--- config.mk ---
export PLATFORM = ihp-sg13g2
export DESIGN_NAME = fifo_stall_buffer
export DESIGN_NICKNAME = d
export VERILOG_FILES = /design/src/rtl/fifo_stall_buffer.sv
export SDC_FILE = /design/constraint.sdc
export NUM_CORES = 1
export LEC_CHECK = 0
export ABC_AREA = 1
export BUFFER_PORTS_ARGS = -buffer_cell sg13g2_buf_1
export CELL_PAD_IN_SITES_DETAIL_PLACEMENT = 0
export CELL_PAD_IN_SITES_GLOBAL_PLACEMENT = 1
export CORE_UTILIZATION = 47
export CTS_CLUSTER_DIAMETER = 50
export CTS_CLUSTER_SIZE = 8
export DETAILED_ROUTE_END_ITERATION = 10
export MAX_ROUTING_LAYER = Metal4
export PLACE_DENSITY_LB_ADDON = 0.1
export REMOVE_ABC_BUFFERS = 1
export SYNTH_ARGS = -nofsm -noshare
export SYNTH_HDL_FRONTEND = slang
export SYNTH_SLANG_ARGS = --single-unit
--- constraint.sdc ---
create_clock -name clk -period 1.7 [get_ports clk]
set_input_delay 0.255 -clock clk [delete_from_list [all_inputs] [get_ports clk]]
set_output_delay 0.255 -clock clk [all_outputs]
set_load 0.01 [all_outputs]
--- src/rtl/fifo_stall_buffer.sv ---
// +----------------------------------------------------------------------------+
// | fifo_stall_buffer: DW-bit FIFO with registered, stall-holding output,       |
// | occupancy/full/empty/almost-full flags and synchronous flush.               |
// | Optional sticky OVERFLOW/UNDERFLOW flags: define FIFO_STALL_ERR_FLAGS_EN.    |
// | Revision: 1.0                                                               |
// +----------------------------------------------------------------------------+
`default_nettype none

module fifo_stall_buffer #(
    parameter int DW       = 4,
    parameter int DEPTH    = 4,
    parameter int AF_LEVEL = DEPTH - 1
) (
    input  logic                         clk,
    input  logic                         rst_n,
    input  logic                         en,
    input  logic                         clr,
    input  logic                         stall,
    input  logic [DW-1:0]                din,
    input  logic                         din_valid,
    output logic [DW-1:0]                dout,
    output logic                         dout_valid,
    output logic [$clog2(DEPTH+1)-1:0]   count,
    output logic                         full,
    output logic                         empty,
    output logic                         almost_full,
    output logic                         overflow,
    output logic                         underflow
);

    localparam int                 c_cnt_w    = $clog2(DEPTH + 1);
    localparam int                 c_ptr_w    = $clog2(DEPTH);
    localparam logic [c_cnt_w-1:0] c_depth    = c_cnt_w'(DEPTH);
    localparam logic [c_cnt_w-1:0] c_af_level = c_cnt_w'(AF_LEVEL);

    logic [DW-1:0]      r_mem [DEPTH];
    logic [c_ptr_w-1:0] r_wr_ptr;
    logic [c_ptr_w-1:0] r_rd_ptr;
    logic [c_cnt_w-1:0] r_count;
    logic [DW-1:0]      r_dout;
    logic               r_dout_valid;

    logic w_full;
    logic w_empty;
    logic w_push;
    logic w_pop;

    // Flags decode from the count register only, so inputs never reach them.
    assign w_full  = (r_count == c_depth);
    assign w_empty = (r_count == '0);
    assign w_pop   = en & ~stall & ~w_empty;
    assign w_push  = en & din_valid & (~w_full | w_pop);

    always_ff @(posedge clk) begin
        if (!clr && w_push) begin
            r_mem[r_wr_ptr] <= din;
        end
    end

    always_ff @(posedge clk or negedge rst_n) begin
        if (!rst_n) begin
            r_wr_ptr     <= '0;
            r_rd_ptr     <= '0;
            r_count      <= '0;
            r_dout       <= '0;
            r_dout_valid <= 1'b0;
        end else if (clr) begin
            r_wr_ptr     <= '0;
            r_rd_ptr     <= '0;
            r_count      <= '0;
            r_dout       <= '0;
            r_dout_valid <= 1'b0;
        end else if (en) begin
            if (w_push) begin
                r_wr_ptr <= r_wr_ptr + c_ptr_w'(1);
            end
            if (w_pop) begin
                r_dout       <= r_mem[r_rd_ptr];
                r_dout_valid <= 1'b1;
                r_rd_ptr     <= r_rd_ptr + c_ptr_w'(1);
            end else if (!stall) begin
                r_dout_valid <= 1'b0;
            end
            if (w_push && !w_pop) begin
                r_count <= r_count + c_cnt_w'(1);
            end else if (w_pop && !w_push) begin
                r_count <= r_count - c_cnt_w'(1);
            end
        end
    end

`ifdef FIFO_STALL_ERR_FLAGS_EN
    logic r_overflow;
    logic r_underflow;
    logic w_ovf_set;
    logic w_unf_set;

    assign w_ovf_set = en & din_valid & w_full & ~w_pop;
    assign w_unf_set = en & ~stall & w_empty;

    always_ff @(posedge clk or negedge rst_n) begin
        if (!rst_n) begin
            r_overflow  <= 1'b0;
            r_underflow <= 1'b0;
        end else if (clr) begin
            r_overflow  <= 1'b0;
            r_underflow <= 1'b0;
        end else begin
            if (w_ovf_set) r_overflow  <= 1'b1;
            if (w_unf_set) r_underflow <= 1'b1;
        end
    end

    assign overflow  = r_overflow;
    assign underflow = r_underflow;
`else
    assign overflow  = 1'b0;
    assign underflow = 1'b0;
`endif

    assign dout        = r_dout;
    assign dout_valid  = r_dout_valid;
    assign count       = r_count;
    assign full        = w_full;
    assign empty       = w_empty;
    assign almost_full = (r_count >= c_af_level);

endmodule

`default_nettype wire

==> results of run 1 <==
-- layout make-up --
cell class	instances	share of cell area
inverter	18	0.03778
clock buffer	5	0.02606
tie	18	0.04691
timing repair buffer	25	0.06515
multi-input combinational	107	0.3316
sequential	28	0.4925
-- worst max-delay path, cell delays in order, from the launching register on --
cell      delay, ns
dfrbpq_1       0.23
nor2_2         0.08
nand3_1        0.07
nand2_2        0.13
inv_4          0.06
nand4_1        0.37
o21ai_1        0.18
-- power breakdown --
part / total, mW / internal, mW / switching, mW
Sequential: 1.05 / 1.02 / 0.0379
Combinational: 0.166 / 0.0652 / 0.101
Clock: 0.242 / 0.109 / 0.133
Total: 1.46 / 1.19 / 0.272
-- cells by family (layout without fill, tap and decap cells) --
family,count (synthesis),in the layout,share of synthesized area
simple gates,69,69,0.2258
compound gates,37,37,0.1391
flops,28,28,0.5507
buf+inv,24,48,0.07284
other cells,2,18,0.005827
xor+xnor,1,1,0.005827
-- sequential cells by signal, indices dropped and copies added (netlist names) --
register / flops
r_mem: 16
dout: 4
count: 3
r_rd_ptr: 2
r_wr_ptr: 2
dout_valid: 1
-- through the flow --
stage | area (um^2) | utilization | power [mW]
3_5_place_dp | 2713 | 0.5500 | 1.234
2_1_floorplan | 2531 | - | 1.171
3_3_place_gp | 2713 | 0.5500 | 1.226
5_1_grt | 2785 | 0.5648 | 1.525
6_report | 2785 | 0.5648 | 1.462
4_1_cts | 2785 | 0.5648 | 1.473
-- per-layer routing --
layer   GRT usage  part of all wire
Metal4          0            0.0085
Metal2     0.1330              0.53
Metal3    0.08724              0.46
Metal5          -                 0
-- path summary, 6_finish.rpt --
check	to	slack (ns)	start
worst max-delay path	r_mem[3][2]	0.45	count[0]
worst min-delay path	count[0]	0.28	clr
worst max register to register	r_mem[3][2]	0.45	count[0]
worst min register to register	r_mem[0][1]	0.29	r_mem[0][1]
max in group asynchronous	dout[0]	1.07	rst_n
min in group asynchronous	r_wr_ptr[0]	0.33	rst_n
-- placed cells by master (no fill, tap or decap) --
cell / instances
nand4_1: 2
o21ai_1: 17
xnor2_1: 1
dfrbpq_1: 28
nor2_2: 1
nand3b_1: 2
nand3_1: 6
nor3_1: 2
inv_2: 1
a21oi_1: 15
a22oi_1: 4
nor2b_1: 3
tiehi: 16
inv_4: 1
nand2_2: 3
inv_1: 16
nand2_1: 36
buf_4: 5
nor3_2: 1
nor2_1: 13
buf_1: 25
tielo: 2
a21o_1: 1
==> qor.txt, run 1 <==
status: finished clean
Placer Congestion: 0.5595
length in cells of the worst reg-to-reg path: 6
hold slack: 0.2792 ns
crit path max fanout: 8
Slew @ Worst Pin: 0.4388 ns
DRC: 0
area of the multi-input gates: 923.5 um^2
Tmin final: 1.252 ns
post-cts sizing count: 0
fmax: 0.7985 GHz
synth top area cells: dfrbpq_1, nand2_1, o21ai_1, a21oi_1, nor2_1
Yosys cell types: 25
Slew Viols, Final: 0
Synth Warn #: 1
setup slack after layout: 0.4476 ns
Period Utilization, post-route: 0.7367
Synth Instances: 161
syn avg cell area: 15.47 um^2
max-fanout violation count: 0
Clock Tree Root: buf_4
Pleak: 142.9 nW
CTS H-tree lvls: 2
fillers: 289
data arrival time of the worst path: 1.30 ns
Final HPWL DP: 3243 um
drt wl/cell: 20.57 um
final non-filler cell total: 201
first-pass GRT wire length: 6854 um
Via Count: 1093
Syn Std Cell Area: 2491 um^2
Startpoint Class: flip-flop
Reg clk slew, reported paths: 0.05 ns
post-synthesis sequential area ratio: 0.5507
CTS sink cnt: 28
row count: 18
RSZ-0062 raised after global routing: false
leading area contributor after synthesis: dfrbpq_1
TritonCTS clock tree: built
share of the synthesized area in the top cell type: 0.5507
Fin Setup TNS: 0 ns
antenna violations before repair: 0
Metal3 wire len: 1891 um
share of cells above drive strength 1: 0.05970
crit path capture type: flip-flop
Routed Antenna Nets: 0
dpl cells: 196
Worst-Skew Late Latency: 0.19 ns
DRT iter0 DRCs: 60
routed length on Metal2: 2207 um
Pre-antenna DRT Iters: 4
Tapcells: 0
Hold Path Depth: 2
Power Density: 525.0 nW/um^2
die height: 107.8 um
number of CTS-inserted buffers: 5
Setup WS pre-CTS: 0.3975 ns
fin nets: 213
Max VDD drop: 0.005475 V
I/O pin cnt: 23
WP data required: 1.75 ns
Fin Clk Skew: 0.002800 ns
initial core utilization: 0.5052
DR vias/cell: 5.438
top-count cell post-synth: nand2_1
crit path kind: flip-flop to flip-flop
register area: 1372 um^2
gr usage total: 0.07471
Clock Path Buffers: 2
top cells by count, synth: nand2_1, dfrbpq_1, o21ai_1
flops & latches, synth: 28
max-cap check violation count: 0
slew margin rel.: 0.8250
# diodes: 0
Die Span X: 107.8 um
core area: 4932 um^2
hold crit path type: primary input to flip-flop
hold_buf cts: 0
Buffers on Ports: 20
die area: 11620 um^2
WL Metal4: 35 um
vias in the first global route: 1159
final hold vios: 0
Total Wirelength: 4134 um
largest net degree at the start of global routing: 9
post-CTS setup buffers: 0
Remaining Overflow, GRT: 0
final setup fails: 0
Area Overhead vs Synth: 11.80%
Top FF cell, synth: dfrbpq_1
Power figures use the tool's default switching activity.
==> run 2, diff against run 1 <==
--- a/config.mk
+++ b/config.mk
@@ -9,7 +9,7 @@
 export BUFFER_PORTS_ARGS = -buffer_cell sg13g2_buf_1
 export CELL_PAD_IN_SITES_DETAIL_PLACEMENT = 0
 export CELL_PAD_IN_SITES_GLOBAL_PLACEMENT = 1
-export CORE_UTILIZATION = 47
+export CORE_UTILIZATION = 40
 export CTS_CLUSTER_DIAMETER = 50
 export CTS_CLUSTER_SIZE = 8
 export DETAILED_ROUTE_END_ITERATION = 10
==> constraint.sdc (replaced) <==
create_clock -name clk -period 1 [get_ports clk]
set_input_delay 0.15 -clock clk [delete_from_list [all_inputs] [get_ports clk]]
set_output_delay 0.15 -clock clk [all_outputs]
set_load 0.01 [all_outputs]
==> run 2 against run 1 <==
Effect of this change: the flow now finishes with violations (setup timing); via count grew 3.5%; critical path depth rose by 2; sequential power grew 70%; cell count up 7.5%.
==> qor.txt, run 2 (synthesis gave the netlist of run 1 again) <==
Placer Congestion: 0.5585 (was 0.5595)
Pre-antenna DRT Iters: 4 (unchanged)
Routed Antenna Nets: 0 (unchanged)
placed instance area: 2794 um^2 (was 2713 um^2)
hold_sp: clr (unchanged)
area of the multi-input gates: 983.4 um^2 (was 923.5 um^2)
final non-filler cell total: 216 (was 201)
WP data required: 1.08 ns (was 1.75 ns)
DR vias/cell: 5.236 (was 5.438)
Fin Setup TNS: -0.0003046 ns (was 0 ns)
Largest register FFs: 16 (unchanged)
max-fanout violation count: 0 (unchanged)
Power Density: 842.4 nW/um^2 (was 525.0 nW/um^2)
RSZ-0062 raised after global routing: true (was false)
Buffers on Ports: 20 (unchanged)
Worst path slowest cell: dfrbpq_2 (was nand4_1)
core area: 5915 um^2 (was 4932 um^2)
# diodes: 0 (unchanged)
gr usage total: 0.06679 (was 0.07471)
largest reg by FF count: r_mem (unchanged)
slew margin rel.: 0.9316 (was 0.8250)
Max VDD drop: 0.007305 V (was 0.005475 V)
Tot Pwr: 2.543 mW (was 1.462 mW)
dpl cells: 203 (was 196)
most common cell after layout, fill and taps aside: buf_1 (was nand2_1)
Via Count: 1131 (was 1093)
Final HPWL DP: 3291 um (was 3243 um)
final hold vios: 0 (unchanged)
Tapcells: 0 (unchanged)
Worst-Skew Late Latency: 0.20 ns (was 0.19 ns)
number of CTS-inserted buffers: 5 (unchanged)
failing checks: setup timing
CTS H-tree lvls: 2 (unchanged)
Die Span X: 113.9 um (was 107.8 um)
fmax: 0.9997 GHz (was 0.7985 GHz)
Clock Path Buffers: 2 (unchanged)
I/O pin cnt: 23 (unchanged)
Slew Viols, Final: 0 (unchanged)
Clock Power Share: 0.165 (about the same)
Tmin final: 1.000 ns (was 1.252 ns)
post-route core utilization: 0.5104 (was 0.5648)
antenna violations before repair: 0 (unchanged)
first-pass GRT wire length: 6804 um (was 6854 um)
hold slack: 0.1329 ns (was 0.2792 ns)
Clock Tree Root: buf_4 (unchanged)
Remaining Overflow, GRT: 0 (unchanged)
share of cells above drive strength 1: 0.1713 (was 0.05970)
Slew @ Worst Pin: 0.1715 ns (was 0.4388 ns)
fillers: 375 (was 289)
CTS sink cnt: 28 (unchanged)
Internal: 2.059 mW (was 1.190 mW)
Final Instance Area: 3019 um^2 (was 2785 um^2)
crit path kind: flip-flop to flip-flop (unchanged)
hold crit path type: primary input to flip-flop (unchanged)
CP Cell Sequence: nor2_2 -> nand3_1 -> nand2_2 -> buf_2 -> nand2_2 -> nor2b_1 -> nor2_1 -> a21oi_1 (was nor2_2 -> nand3_1 -> nand2_2 -> inv_4 -> nand4_1 -> o21ai_1)
setup slack after layout: -0.0003046 ns (was 0.4476 ns)
Total Wirelength: 4308 um (was 4134 um)
switching share of power: 0.1902 (was 0.1859)
Critical Path Most Common Cell: nand2_2
DRC: 0 (unchanged)
crit path max fanout: 6 (was 8)
Period Utilization, post-route: 1.000 (was 0.7367)
Startpoint Class: flip-flop (unchanged)
vias in the first global route: 1168 (was 1159)
register area: 1375 um^2 (was 1372 um^2)
Reg-to-Reg Start: count[0] (unchanged)
DRT iter0 DRCs: 23 (was 60)
max-cap check violation count: 0 (unchanged)
Psw: 0.4838 mW (was 0.2719 mW)
die area: 12980 um^2 (was 11620 um^2)
row count: 20 (was 18)
Reg clk slew, reported paths: 0.05 ns (about the same)
Setup WS pre-CTS: 0.02424 ns (was 0.3975 ns)
fin nets: 228 (was 213)
CP startpoint: count[0] (unchanged)
final setup fails: 1 (was 0)
largest net degree at the start of global routing: 9 (unchanged)
TritonCTS clock tree: built (unchanged)
Area Overhead vs Synth: 21.19% (was 11.80%)
Seq pwr share: 0.705 (was 0.721)
initial core utilization: 0.4212 (was 0.5052)
Pleak: 189.0 nW (was 142.9 nW)
length in cells of the worst reg-to-reg path: 8 (was 6)
Hold Path Depth: 2 (unchanged)
die height: 113.9 um (was 107.8 um)
Fin Clk Skew: 0.005688 ns (was 0.002800 ns)
combinational power share: 0.130 (was 0.114)
drt wl/cell: 19.94 um (was 20.57 um)
data arrival time of the worst path: 1.08 ns (was 1.30 ns)
critical path's largest stage delay: 0.20 ns (was 0.37 ns)
status: complete, but fails checks (was finished clean)
commonest cells after routing, fill and taps aside: buf_1, dfrbpq_1, nand2_1 (was nand2_1, dfrbpq_1, buf_1)
crit path capture type: flip-flop (unchanged)
## run 2: changes by cell type in the layout (fill, tap and decap cells not counted), moves of 2 or more
cell      before  now
dfrbpq_2       0    2
buf_2          0    3
buf_1         25   33
nand2_2        3   17
dfrbpq_1      28   26
nand2_1       36   22
buf_8          0    3
## run 2: per-layer routing
metal / global-route usage / routed length [um] / vias to the layer above
Metal5: - / 0 / -
Metal4: 0 / 12 / 0
Metal3: 0.07879 / 1961 / 4
Metal2: 0.1179 / 2334 / 488
Metal1: - / - / 639
## run 2: worst paths after layout
kind / to / slack, ns
max in group asynchronous: dout[3] / 0.57
min: count[0] / 0.13
max reg2reg: count[1] / -0.0003
min in group asynchronous: count[0] / 0.21
max: count[1] / -0.0003
min reg2reg: r_mem[0][0] / 0.29
## run 2: power groups by stage
stage                     Combinational, mW  Sequential, mW  Clock [mW]
final                                 0.330            1.79       0.419
after CTS                             0.305            1.78       0.431
after detailed placement              0.303            1.80           0
after global placement                0.299            1.80           0
after global routing                  0.382            1.81       0.472
after floorplan                       0.190            1.80           0
## run 2: layout make-up
type | count | area share
Clock buffer | 5 | 0.02404
Tie cell | 18 | 0.04327
Timing Repair Buffer | 40 | 0.1166
Sequential cell | 28 | 0.4555
Inverter | 18 | 0.03486
Multi-Input combinational cell | 107 | 0.3257
## run 2: critical path: cells and delay by family, from the launching register on
| kind | cells | cell delay, ns |
|---|---|---|
| simple gates | 6 | 0.50 |
| flops | 1 | 0.20 |
| buf+inv | 1 | 0.10 |
| compound gates | 1 | 0.07 |
## run 2: timing repair
| action | CTS | global route |
|---|---|---|
| setup buffers | 0 | 8 |
| resized for setup | 0 | 23 |
| endpoints found under the hold margin | 0 | 0 |
| hold buffers | 0 | 0 |
| setup endpoints to repair | 0 | 24 |
